`src/rtl/vid_mixer_pkg.sv`:
```
// vid_mixer_pkg: command opcodes, command field positions and the shared rgb type.
package vid_mixer_pkg;
  typedef enum logic [3:0] {OP_MASK = 4'd0, OP_KEY = 4'd1, OP_BG = 4'd2} opcode_e;
  localparam int OPC_LSB   = 28;
  localparam int LAYER_LSB = 24;
  localparam int DATA_W    = 24;
  localparam int MAX_CB    = 8;
  typedef struct packed {
    logic [MAX_CB-1:0] r;
    logic [MAX_CB-1:0] g;
    logic [MAX_CB-1:0] b;
  } rgb_t;
  function automatic rgb_t split_rgb(input logic [3*MAX_CB-1:0] v, input int cb);
    logic [MAX_CB-1:0] m;
    m = MAX_CB'((32'd1 << cb) - 32'd1);
    return '{r: MAX_CB'(v >> (2 * cb)) & m, g: MAX_CB'(v >> cb) & m, b: v[MAX_CB-1:0] & m};
  endfunction
endpackage

```
`src/rtl/vid_mixer_cfg.sv`:
```
// vid_mixer_cfg: command decode plus shadow/active config banks swapped at frame start.
// Per-layer key registers only exist when MIXER_KEY_EN is defined; otherwise every key is 0.
module vid_mixer_cfg import vid_mixer_pkg::*; #(
  parameter int NUM_LAYERS = 2,
  parameter int COLOR_BITS = 4
) (
  input  logic                             clk,
  input  logic                             reset_n_i,
  input  logic                             frame_start_i,
  input  logic                             cmd_valid_i,
  input  logic [31:0]                      cmd_data_i,
  output logic                             cmd_ready_o,
  output logic [NUM_LAYERS-1:0]            en_o,
  output logic [NUM_LAYERS*3*COLOR_BITS-1:0] key_o,
  output logic [3*COLOR_BITS-1:0]          bg_o,
  output logic                             pending_o,
  output logic                             bad_o
);
  localparam int CW = 3 * COLOR_BITS;
  opcode_e op;
  logic [3:0] lyr;
  logic [DATA_W-1:0] dat;
  logic wr, good, bad_d, bad_q, pend_d, pend_q, unused_dat;
  logic [NUM_LAYERS-1:0] sh_en_d, sh_en_q, act_en_d, act_en_q;
  logic [CW-1:0] sh_bg_d, sh_bg_q, act_bg_d, act_bg_q;
  assign op          = opcode_e'(cmd_data_i[OPC_LSB +: 4]);
  assign lyr         = cmd_data_i[LAYER_LSB +: 4];
  assign dat         = cmd_data_i[DATA_W-1:0];
  assign unused_dat  = ^dat;
  assign cmd_ready_o = reset_n_i;
  assign wr          = cmd_valid_i & cmd_ready_o;
  assign good        = wr && lyr < 4'(NUM_LAYERS) && (op == OP_MASK || op == OP_KEY || op == OP_BG);
  always_comb begin
    bad_d    = wr & ~good;
    pend_d   = good | (pend_q & ~frame_start_i);
    sh_en_d  = (good && op == OP_MASK) ? dat[NUM_LAYERS-1:0] : sh_en_q;
    sh_bg_d  = (good && op == OP_BG) ? dat[CW-1:0] : sh_bg_q;
    act_en_d = frame_start_i ? sh_en_q : act_en_q;
    act_bg_d = frame_start_i ? sh_bg_q : act_bg_q;
  end
  always_ff @(posedge clk) begin
    if (!reset_n_i) begin
      bad_q    <= 1'b0;
      pend_q   <= 1'b0;
      sh_en_q  <= '1;
      act_en_q <= '1;
      sh_bg_q  <= '0;
      act_bg_q <= '0;
    end else begin
      bad_q    <= bad_d;
      pend_q   <= pend_d;
      sh_en_q  <= sh_en_d;
      act_en_q <= act_en_d;
      sh_bg_q  <= sh_bg_d;
      act_bg_q <= act_bg_d;
    end
  end
`ifdef MIXER_KEY_EN
  logic [NUM_LAYERS*CW-1:0] sh_key_d, sh_key_q, act_key_d, act_key_q;
  always_comb begin
    sh_key_d = sh_key_q;
    if (good && op == OP_KEY) sh_key_d[int'(lyr)*CW +: CW] = dat[CW-1:0];
    act_key_d = frame_start_i ? sh_key_q : act_key_q;
  end
  always_ff @(posedge clk) begin
    if (!reset_n_i) begin
      sh_key_q  <= '0;
      act_key_q <= '0;
    end else begin
      sh_key_q  <= sh_key_d;
      act_key_q <= act_key_d;
    end
  end
  assign key_o = act_key_q;
`else
  assign key_o = '0;
`endif
  assign en_o      = act_en_q;
  assign bg_o      = act_bg_q;
  assign pending_o = pend_q;
  assign bad_o     = bad_q;
endmodule

```
`src/rtl/vid_mixer.sv`:
```
// vid_mixer: 2-stage priority/colour-key layer mixer with frame-synchronous config.
// Optional per-layer key registers are enabled by defining MIXER_KEY_EN.
module vid_mixer import vid_mixer_pkg::*; #(
  parameter int NUM_LAYERS        = 2,
  parameter int COLOR_BITS        = 4,
  parameter int VSYNC_ACTIVE_HIGH = 1
) (
  input  logic                               clk,
  input  logic                               reset_n_i,
  input  logic                               vga_hsync_i,
  input  logic                               vga_vsync_i,
  input  logic                               vga_de_i,
  input  logic [NUM_LAYERS*3*COLOR_BITS-1:0] layer_rgb_i,
  input  logic                               cmd_axis_tvalid_i,
  output logic                               cmd_axis_tready_o,
  input  logic [31:0]                        cmd_axis_tdata_i,
  output logic                               vga_hsync_o,
  output logic                               vga_vsync_o,
  output logic                               vga_de_o,
  output logic [COLOR_BITS-1:0]              vga_r_o,
  output logic [COLOR_BITS-1:0]              vga_g_o,
  output logic [COLOR_BITS-1:0]              vga_b_o,
  output logic                               frame_o,
  output logic                               cfg_pending_o,
  output logic                               bad_cmd_o
);
  localparam int CW = 3 * COLOR_BITS;
  logic frame_start, pending, bad, unused_px;
  logic [NUM_LAYERS-1:0] en, opq1_d, opq1_q;
  logic [NUM_LAYERS*CW-1:0] key, rgb1_q;
  logic [CW-1:0] bg, sel, pix2_d, pix2_q;
  logic hs1_q, vs1_q, de1_q, va1_d, va1_q, va_prev_q, hs2_q, vs2_q, de2_q;
  rgb_t px;
  vid_mixer_cfg #(.NUM_LAYERS(NUM_LAYERS), .COLOR_BITS(COLOR_BITS)) u_cfg (
    .clk(clk), .reset_n_i(reset_n_i), .frame_start_i(frame_start),
    .cmd_valid_i(cmd_axis_tvalid_i), .cmd_data_i(cmd_axis_tdata_i), .cmd_ready_o(cmd_axis_tready_o),
    .en_o(en), .key_o(key), .bg_o(bg), .pending_o(pending), .bad_o(bad)
  );
  // vsync is normalised to "active" so reset (all zero) never looks like a trailing edge
  always_comb begin
    va1_d       = vga_vsync_i == 1'(VSYNC_ACTIVE_HIGH);
    frame_start = va_prev_q & ~va1_q;
    for (int n = 0; n < NUM_LAYERS; n++)
      opq1_d[n] = en[n] && (layer_rgb_i[n*CW +: CW] != key[n*CW +: CW]);
    sel = bg;
    for (int n = NUM_LAYERS - 1; n >= 0; n--)
      sel = opq1_q[n] ? rgb1_q[n*CW +: CW] : sel;
    pix2_d = de1_q ? sel : '0;
  end
  always_ff @(posedge clk) begin
    if (!reset_n_i) begin
      {hs1_q, vs1_q, de1_q, va1_q, va_prev_q, hs2_q, vs2_q, de2_q} <= '0;
      opq1_q <= '0;
      rgb1_q <= '0;
      pix2_q <= '0;
    end else begin
      hs1_q     <= vga_hsync_i;
      vs1_q     <= vga_vsync_i;
      de1_q     <= vga_de_i;
      va1_q     <= va1_d;
      va_prev_q <= va1_q;
      opq1_q    <= opq1_d;
      rgb1_q    <= layer_rgb_i;
      hs2_q     <= hs1_q;
      vs2_q     <= vs1_q;
      de2_q     <= de1_q;
      pix2_q    <= pix2_d;
    end
  end
  assign px            = split_rgb(DATA_W'(pix2_q), COLOR_BITS);
  assign unused_px     = ^px;
  assign vga_r_o       = reset_n_i ? COLOR_BITS'(px.r) : '0;
  assign vga_g_o       = reset_n_i ? COLOR_BITS'(px.g) : '0;
  assign vga_b_o       = reset_n_i ? COLOR_BITS'(px.b) : '0;
  assign vga_hsync_o   = hs2_q & reset_n_i;
  assign vga_vsync_o   = vs2_q & reset_n_i;
  assign vga_de_o      = de2_q & reset_n_i;
  assign frame_o       = frame_start & reset_n_i;
  assign cfg_pending_o = pending & reset_n_i;
  assign bad_cmd_o     = bad & reset_n_i;
endmodule

```
`config.mk`:
```
export PLATFORM = asap7
export DESIGN_NAME = vid_mixer
export DESIGN_NICKNAME = d
export VERILOG_FILES = /design/src/rtl/vid_mixer_pkg.sv /design/src/rtl/vid_mixer_cfg.sv /design/src/rtl/vid_mixer.sv
export SDC_FILE = /design/constraint.sdc
export NUM_CORES = 1
export LEC_CHECK = 0
export ABC_AREA = 1
export BUFFER_PORTS_ARGS = -buffer_cell BUFx2_ASAP7_75t_R
export CORE_MARGIN = 1
export CORE_UTILIZATION = 48
export CORNER = BC
export DETAILED_ROUTE_END_ITERATION = 12
export PLACE_DENSITY = 0.73
export SLEW_MARGIN = 40
export SYNTH_ARGS = -nofsm -noshare
export SYNTH_HDL_FRONTEND = slang
export SYNTH_SLANG_ARGS = --single-unit
```
`constraint.sdc`:
```
# times in ps, capacitances in fF
create_clock -name clk -period 169 [get_ports clk]
set_input_delay 16.9 -clock clk [delete_from_list [all_inputs] [get_ports clk]]
set_output_delay 16.9 -clock clk [all_outputs]
set_load 0.5 [all_outputs]
```
# --- Word level (Yosys, flattened, before mapping) ---
# Cells that the tools add are included.
word_totals:
  output_inout_bits: 19
  word_cells: 49
  ff_bits: 74
  in_bits: 62
classes:
  order_cmp: 1
  n_reduce_logical: 12
  bitwise_logic: 14
  n_mux: 5
  eq_ne: 2
op_table:
  columns: ["operator", "count"]
  rows:
  - ["$mux 12", 2]
  - ["$reduce_bool 12->1", 2]
  - ["$mux 4", 3]
  - ["$and 1x1->1", 10]
  - ["$logic_and 1x1->1", 6]
  - ["$eq 4x1->1 const B", 1]
  - ["$eq 4x2->1 const B", 1]
  - ["$logic_not 4->1", 1]
  - ["$lt 4x2->1 const B", 1]
  - ["$not 1->1", 3]
  - ["$logic_or 1x1->1", 2]
  - ["$reduce_and 2->1", 1]
  - ["$or 1x1->1", 1]

# --- Logic depth before layout (Yosys ltp) ---
# Gate-level depths: netlist of the first run.
depth:
  depth_word: 6
  depth_mapped: 7
  depth_no_buf: 5

# --- Cells and area by module ---
# A second synthesis of the first run with hierarchy kept.
unflattened:
  hier_cells: 380
  area_unflattened_um2: 51.059
modules_own_cells:
  columns: ["mod", "area_per_inst_um2", "n_inst", "cells_each"]
  rows:
  - ["vid_mixer", 29.320, 1, 200]
  - ["vid_mixer_cfg", 21.739, 1, 180]

# --- Least setup slack after synthesis of the first run ---
# Ideal clock, no wire load.
synth_timing:
  kind: "register -> register"
  startpoint: "register, netlist name vs2_q"
  endpoint: "register u_cfg.act_bg_q[10] (netlist: u_cfg.bg_o[10])"
  period_less_slack_ps: 141.5
  t_arrival_ps: 126.4
  stages_incl_launch_ff: 6
  setup_slack_ps: 27.5
  path_buffers: 1
  cell_sequence: "DFFHQNx1 INVx1 NAND2x1 BUFx2 OA21x2 OA21x2"
synth_lines:
  columns: ["item", "line", "text"]
  rows:
  - ["end signal, assigned", "vid_mixer_cfg.sv:55", "act_bg_q <= act_bg_d;"]
  - ["end, declared", "vid_mixer_cfg.sv:25", "logic [CW-1:0] sh_bg_d, sh_bg_q, act_bg_d, act_bg_q;"]

==> results.sh, run 1 <==
export IMPL_vias=2998
export IMPL_syn2layout_area_growth_pct=34.3
export IMPL_end_kind="primary output"
export IMPL_ant_nets=0
export IMPL_insertion_delay_ps=47
export IMPL_peakVddDrop_v=0.00834
export IMPL_numCtsBuffers=9
export IMPL_h_tree_depth=3
export IMPL_grt_max_degree=28
export IMPL_grt_overflow=0
export IMPL_syn_avg_cell_area_sq_um=0.135
export IMPL_r2r_slack_ps=26
export IMPL_m2_length_um=263
export IMPL_setup_slack_ps=8.23
export IMPL_final_max_slew_viol_count=0
export IMPL_rows=35
export IMPL_drive_above_1_share=0.509
export IMPL_fp_dieH_um=11.6
export IMPL_start_util=0.488
export IMPL_netlist_area_sq_um=43.8
export IMPL_clk_path_buf_depth=2
export IMPL_grt_pass1_wl_um=1250
export IMPL_wirelength_um=731
export IMPL_grt_pass1_vias=3118
export IMPL_core_area_sq_um=89.8
export IMPL_worstSetupPathType="flop to primary output"
export IMPL_detail_route_iter0_violations=113
export IMPL_finalWeightedCongestion=0.534
export IMPL_grtUsageTotal=0.0709
export IMPL_yosysWarnings=1
export IMPL_hold_path_class="input pin to flop"
export IMPL_antenna_cells=0
export IMPL_status="completed"
export IMPL_dpl_cell_area_sq_um=50.2
export IMPL_synth_area_leaders="DFFHQNx1, NOR2x1, NAND2x1"
export IMPL_pre_cts_slack_ps=20.5
export IMPL_design_area_sq_um=58.9
export IMPL_yosysTopAreaCellShare=0.492
export IMPL_crit_fanout=7
export IMPL_rsz0062_at_grt="no"
export IMPL_clock_root_buffer="BUFx2"
export IMPL_layout_common_cells="BUFx2, DFFHQNx1, NOR2x1"
export IMPL_required_ps=152
export IMPL_wl_m4_um=53
export IMPL_clock_sinks=74
export IMPL_ios=81
export IMPL_dp_cells=454
export IMPL_power_density_nw_per_um2=26000
export IMPL_synth_top_area_cell="DFFHQNx1"
export IMPL_hold_violations=0
export IMPL_setup_tns_ps=0
export IMPL_arrival_ps=144
export IMPL_setup_viol=0
export IMPL_slew_headroom=0.775
export IMPL_wl_m3_um=368
export IMPL_p_leak_uw=0.0363
export IMPL_period_share=0.951
export IMPL_synth_cells=325
export IMPL_final_common_cell="BUFx2"
export IMPL_wl_per_cell_um=1.33
export IMPL_crit_path_start_kind="flop"
export IMPL_via_per_inst=5.44
export IMPL_drv_cap=0
export IMPL_die_area_sq_um=134
export IMPL_final_cells=551
export IMPL_clk_pin_slew_ps=29
export IMPL_syn_nets=387
export IMPL_fmax_mhz=6220
export IMPL_fin_nets=538
export IMPL_worstMarginPinSlew_ps=72.0
export IMPL_cts_tree="built"
export IMPL_synth_seq_cells=74
export IMPL_post_dp_hpwl_um=526
export IMPL_portBuffers=67
export IMPL_dr_pass1_iters=4
export IMPL_fin_skew_ps=3.72
export IMPL_synth_seq_area_share=0.492
export IMPL_period_minus_slack_ps=161
export IMPL_die_x_um=11.6
export IMPL_top_layer="M5"
export IMPL_drc=0
export IMPL_yosysUniqueCellTypes=22
worst max-delay path, cell delays in order, from the launching register on:
cell,delay (ps)
DFFHQNx1,43
INVx1,12
NAND2x2,17
NOR2x1,9
BUFx2,16
report_power, final:
| part | switching, uW | internal [uW] |
|---|---|---|
| logic | 80.4 | 105 |
| clock network | 249 | 407 |
| registers | 10.3 | 678 |
path summary, 6_finish.rpt:
| kind | start | to | cells after the start |
|---|---|---|---|
| max | vs2_q | frame_o | 4 |
| min | reset_n_i | hs1_q | 3 |
| max reg2reg | vs2_q | u_cfg.bg_o[11] | 4 |
| min reg2reg | hs1_q | hs2_q | 1 |
layer usage:
layer,global-route usage,vias to the layer above
M1,-,1332
M2,0.135,1507
M3,0.152,115
M4,0.0232,44
M5,0.0354,0
M6,0,0
M7,0,-
state kept, by name, indices dropped and copies added, names as in the netlist:
name / count
de1_q: 1
de2_q: 1
hs1_q: 1
hs2_q: 1
opq1_q: 2
pix2_q: 12
rgb1_q: 24
u_cfg.bad_o: 1
u_cfg.bg_o: 12
u_cfg.en_o: 2
u_cfg.pending_o: 1
u_cfg.sh_bg_q: 12
u_cfg.sh_en_q: 2
va1_q: 1
vs2_q: 1
repair_timing:
action,4_1_cts,5_1_grt
setup buffers,0,1
hold endpoints to repair,44,0
hold buffers,80,0
endpoints found under the setup margin,0,1
resized for setup,0,1
stage by stage:
step | util | total power (uW) | hold WS (ps)
after floorplan | - | 815 | 18.9
after global placement | 0.559 | 857 | 30.9
after detailed placement | 0.559 | 858 | 31.0
after CTS | 0.654 | 1530 | 1.77
after global routing | 0.655 | 1560 | 0.0221
final | 0.655 | 1530 | 1.91
kinds of logic after synthesis:
logic type	after synthesis	synth area share
AO/OA/AOI/OAI	84	0.205
buffers and inverters	58	0.0749
flip-flops	74	0.492
AND/OR/NAND/NOR	109	0.228
cell type report:
cell class                 count  area, sq um
clock buffer                  15         2.55
clock inverter                 1        0.117
fill                         467         31.0
inverter                      39         1.72
multi-input combinational    193         19.0
sequential                    74         21.6
tap                           70         2.04
timing repair buffer         159         11.8
Yosys cell counts (all sizes together):
cell type / count
AND3: 2
DFFHQN: 74
OA211: 12
AOI21: 16
BUF: 19
OA21: 25
NOR3: 1
AND2: 29
NAND3: 2
NAND2: 31
AO21: 16
NOR2: 40
OAI21: 14
INV: 39
OR4: 4
AO22: 1
Power figures use the tool's default switching activity.
==> run 2, diff against run 1 <==
==> constraint.sdc (replaced) <==
# times in ps, capacitances in fF
create_clock -name clk -period 150 [get_ports clk]
set_input_delay 15 -clock clk [delete_from_list [all_inputs] [get_ports clk]]
set_output_delay 15 -clock clk [all_outputs]
set_load 2 [all_outputs]
==> results.sh, run 2 (synthesis gave the netlist of run 1 again) <==
export IMPL_power_density_nw_per_um2=27600
export IMPL_slew_headroom=0.830
export IMPL_core_area_sq_um=89.8
export IMPL_ant_nets=0
export IMPL_vias=3168
export IMPL_period_minus_slack_ps=163
export IMPL_start_util=0.488
export IMPL_clock_sinks=74
export IMPL_crit_family="flip-flops"
export IMPL_fin_skew_ps=4.14
export IMPL_grt_max_degree=28
export IMPL_final_common_cell="BUFx2"
export IMPL_fp_dieH_um=11.6
export IMPL_rsz0062_at_grt="yes"
export IMPL_arrival_ps=148
export IMPL_r2r_slack_ps=9
export IMPL_cts_tree="built"
export IMPL_pre_cts_slack_ps=6.06
export IMPL_dr_pass1_iters=4
export IMPL_grt_pass1_vias=3235
export IMPL_reg2reg_from="vs2_q"
export IMPL_clk_path_buf_depth=2
export IMPL_required_ps=135
export IMPL_fin_nets=566
export IMPL_final_max_slew_viol_count=0
export IMPL_fin_util=0.681
export IMPL_path_cells="INVx1 > NAND2x1 > BUFx3 > NOR2x1 > BUFx3"
export IMPL_worstMarginPinSlew_ps=54.4
export IMPL_cp_slowest_cell="DFFHQNx1"
export IMPL_via_per_inst=5.47
export IMPL_max_stage_delay_ps=44
export IMPL_die_x_um=11.6
export IMPL_finalWeightedCongestion=0.529
export IMPL_ios=81
export IMPL_pwr_share_seq=0.460
export IMPL_portBuffers=67
export IMPL_grtUsageTotal=0.0749
export IMPL_hold_violations=0
export IMPL_status="finished with violations"
export IMPL_layout_common_cells="BUFx2, DFFHQNx1, NOR2x1"
export IMPL_worst_path_buf_inv=3
export IMPL_numCtsBuffers=9
export IMPL_largest_reg_flops=24
export IMPL_end_kind="primary output"
export IMPL_hold_path_class="input pin to flop"
export IMPL_p_leak_uw=0.0380
export IMPL_hold_path_startpoint="vga_vsync_i"
export IMPL_h_tree_depth=3
export IMPL_internal_power_uw=1280
export IMPL_wl_per_cell_um=1.34
export IMPL_violations="setup timing"
export IMPL_cp_common_cell="BUFx3"
export IMPL_fmax_mhz=6130
export IMPL_top_register="rgb1_q"
export IMPL_clkPwrFrac=0.403
export IMPL_antenna_cells=0
export IMPL_drc=0
export IMPL_drv_cap=0
export IMPL_detail_route_iter0_violations=51
export IMPL_setup_viol=1
export IMPL_period_share=1.09
export IMPL_crit_path_start_kind="flop"
export IMPL_crit_fanout=2
export IMPL_grt_pass1_wl_um=1310
export IMPL_wirelength_um=778
export IMPL_p_sw_frac=0.241
export IMPL_startpoint="vs2_q"
export IMPL_insertion_delay_ps=48
export IMPL_setup_slack_ps=-13.2
export IMPL_post_dp_hpwl_um=531
export IMPL_p_comb_frac=0.137
export IMPL_syn2layout_area_growth_pct=39.6
export IMPL_switchingPower_uw=407
export IMPL_peakVddDrop_v=0.00895
export IMPL_clk_pin_slew_ps=30
export IMPL_rows=35
export IMPL_drive_above_1_share=0.536
export IMPL_grt_overflow=0
export IMPL_die_area_sq_um=134
export IMPL_clock_root_buffer="BUFx2"
export IMPL_worstSetupPathType="flop to primary output"
[run 2: changes by cell type in the layout (fill, tap and decap cells not counted)]
cell,change
NAND2x1,+1
BUFx6f,+5
INVx5,+1
BUFx2,+23
BUFx12,-2
CKINVDCx5p33,+1
NAND2x2,-1
INVx1,-1
INVx2,+1
[run 2: through the flow]
step	TNS, ps	total power (uW)	hold WS [ps]	instance area [sq um]	cells
after floorplan	0	921	17.0	43.8	325
after global placement	0	972	28.9	50.7	457
after detailed placement	0	973	29.1	50.7	457
after CTS	-16.4	1690	0.0970	60.9	576
after global routing	-22.3	1730	0.0649	61.2	579
final	-13.2	1690	1.23	61.2	579
[run 2: final timing paths]
kind         depth (start not counted)       endpoint
max reg2reg                          6  u_cfg.bg_o[9]
min reg2reg                          1          hs2_q
min                                  4          va1_q
max                                  5        frame_o
[run 2: final cells by class]
type / count / area [sq um]
timing repair buffer: 187 / 14.2
tap: 70 / 2.04
clock inverter: 3 / 0.539
fill: 467 / 28.6
clock buffer: 13 / 2.08
inverter: 39 / 1.74
sequential: 74 / 21.6
multi-input combinational: 193 / 19.0
[run 2: power groups by stage]
stage          logic [uW]  registers (uW)  clock network (uW)
6_report              230             776                 679
5_1_grt               241             777                 710
4_1_cts               227             776                 684
3_5_place_dp          170             804                   0
3_3_place_gp          168             804                   0
2_1_floorplan         117             803                   0
[run 2: worst register-to-register path: stages (launching register included)]
cell and delay, ps:
DFFHQNx1 44, INVx1 9, NAND2x1 10, BUFx3 17, BUFx2 19, OA21x2 17, OA21x2 15
[run 2: what timing repair did]
action                     CTS  global route
hold buffers               101             2
setup endpoints to repair    1             9
gates resized for setup      1             3
gates cloned                 0             1
hold endpoints to repair    45             2
setup buffers                2             1
pin swaps                    1             1
[run 2: metal layers]
layer	global-route usage	routed length [um]
M3	0.166	401
M4	0.0241	45
M6	0	0
M5	0.0363	50
M7	0	0
M2	0.138	280
==> run 3, diff against run 2 <==
==> constraint.sdc (replaced) <==
# times in ps, capacitances in fF
create_clock -name clk -period 150 [get_ports clk]
set_input_delay 7.5 -clock clk [delete_from_list [all_inputs] [get_ports clk]]
set_output_delay 7.5 -clock clk [all_outputs]
set_load 2 [all_outputs]
==> results.sh, run 3 (synthesis gave the netlist of run 1 again) <==
export IMPL_status="finished with violations"
export IMPL_violations="setup timing"
export IMPL_finalWeightedCongestion=0.531
export IMPL_m2_usage=0.145
export IMPL_hold_path_class="input pin to flop"
export IMPL_grt_pass1_wl_um=1350
export IMPL_setup_viol=1
export IMPL_crit_fanout=2
export IMPL_fp_dieH_um=11.6
export IMPL_total_power_uw=1450
export IMPL_grt_max_degree=36
export IMPL_dr_pass1_iters=3
export IMPL_worstMarginPinSlew_ps=71.5
export IMPL_slew_headroom=0.776
export IMPL_fin_skew_ps=3.76
export IMPL_final_cells=602
export IMPL_portBuffers=67
export IMPL_grtUsageTotal=0.0769
export IMPL_via_per_inst=5.34
export IMPL_setup_slack_ps=-3.78
export IMPL_hold_ws_ps=0.00699
export IMPL_vias=3217
export IMPL_post_dp_hpwl_um=538
export IMPL_drive_above_1_share=0.555
export IMPL_grt_pass1_vias=3236
export IMPL_die_x_um=11.6
export IMPL_use_m4=0.0262
export IMPL_final_max_slew_viol_count=0
export IMPL_m2_length_um=281
export IMPL_arrival_ps=146
export IMPL_fin_nets=589
export IMPL_use_m3=0.170
export IMPL_largest_reg_flops=24
export IMPL_drv_cap=0
export IMPL_insertion_delay_ps=46
export IMPL_detail_route_iter0_violations=81
export IMPL_clock_sinks=74
export IMPL_start_util=0.488
export IMPL_power_density_nw_per_um2=23600
export IMPL_r2r_slack_ps=7
export IMPL_rsz0062_at_grt="yes"
export IMPL_clk_pin_slew_ps=27
export IMPL_wirelength_um=792
export IMPL_cts_tree="built"
export IMPL_period_share=1.03
export IMPL_antenna_cells=0
export IMPL_final_common_cell="BUFx2"
export IMPL_grt_busiest_layer="M3"
export IMPL_required_ps=143
export IMPL_clock_root_buffer="BUFx2"
export IMPL_clk_path_buf_depth=2
export IMPL_crit_path_start_kind="flop"
export IMPL_layout_common_cells="BUFx2, DFFHQNx1, NOR2x1"
export IMPL_end_kind="primary output"
export IMPL_core_area_sq_um=89.8
export IMPL_rows=35
export IMPL_p_leak_uw=0.0382
export IMPL_top_register="rgb1_q"
export IMPL_dp_cells=455
export IMPL_fin_util=0.684
export IMPL_wl_per_cell_um=1.32
export IMPL_numCtsBuffers=9
export IMPL_peakVddDrop_v=0.00684
export IMPL_fillers=469
export IMPL_die_area_sq_um=134
export IMPL_period_minus_slack_ps=154
export IMPL_worstSetupPathType="flop to primary output"
export IMPL_hold_violations=0
export IMPL_grt_overflow=0
export IMPL_drc=0
export IMPL_syn2layout_area_growth_pct=40.1
export IMPL_setup_tns_ps=-3.78
export IMPL_wl_m4_um=55
export IMPL_h_tree_depth=3
export IMPL_fmax_mhz=6500
export IMPL_ios=81
export IMPL_ant_nets=0
export IMPL_wl_m3_um=411
[run 3: stage by stage]
step	instance area (sq um)	setup WS (ps)
4_1_cts	59.4	-6.02
3_5_place_dp	50.4	9.84
6_report	61.4	-3.78
5_1_grt	61.4	-11.6
2_1_floorplan	43.8	8.51
3_3_place_gp	50.4	10.1
[run 3: worst max-delay path: stages, from the launching register on]
cell	delay, ps
DFFHQNx1	42
INVx1	8
NAND2x1	11
BUFx3	16
NOR2x1	7
BUFx3	16
[run 3: where the power goes]
group / switching, uW / total [uW] / internal (uW)
logic: 98.6 / 234 / 136
clock network: 261 / 439 / 178
registers: 11.7 / 775 / 764
total: 371 / 1450 / 1080
[run 3: worst paths after layout]
path,startpoint,endpoint,depth (start not counted)
worst max register to register,vs2_q,u_cfg.bg_o[5],5
worst min-delay path,cmd_axis_tdata_i[29],u_cfg.sh_en_q[0],5
worst min register to register,hs1_q,hs2_q,1
worst max-delay path,vs2_q,frame_o,5
[run 3: cell type report]
cell class,count,area [sq um],area share
sequential,74,21.6,0.351
multi-input combinational,193,19.0,0.309
timing repair buffer,210,15.7,0.255
tap,70,2.04,0.0332
inverter,39,1.72,0.0280
clock buffer,13,1.20,0.0195
clock inverter,3,0.248,0.00404
[run 3: routing by layer]
| layer | vias to the layer above | share of wire |
|---|---|---|
| M1 | 1434 | - |
| M2 | 1612 | 0.35 |
| M3 | 127 | 0.52 |
| M4 | 44 | 0.069 |
| M5 | 0 | 0.054 |
| M6 | 0 | 0 |
| M7 | - | 0 |
[run 3: what timing repair did]
item,4_1_cts,5_1_grt
resized for setup,1,0
setup buffers,3,0
endpoints found under the hold margin,50,18
pin swaps,1,1
cloned,0,0
setup endpoints to repair,1,1
hold buffers,101,27
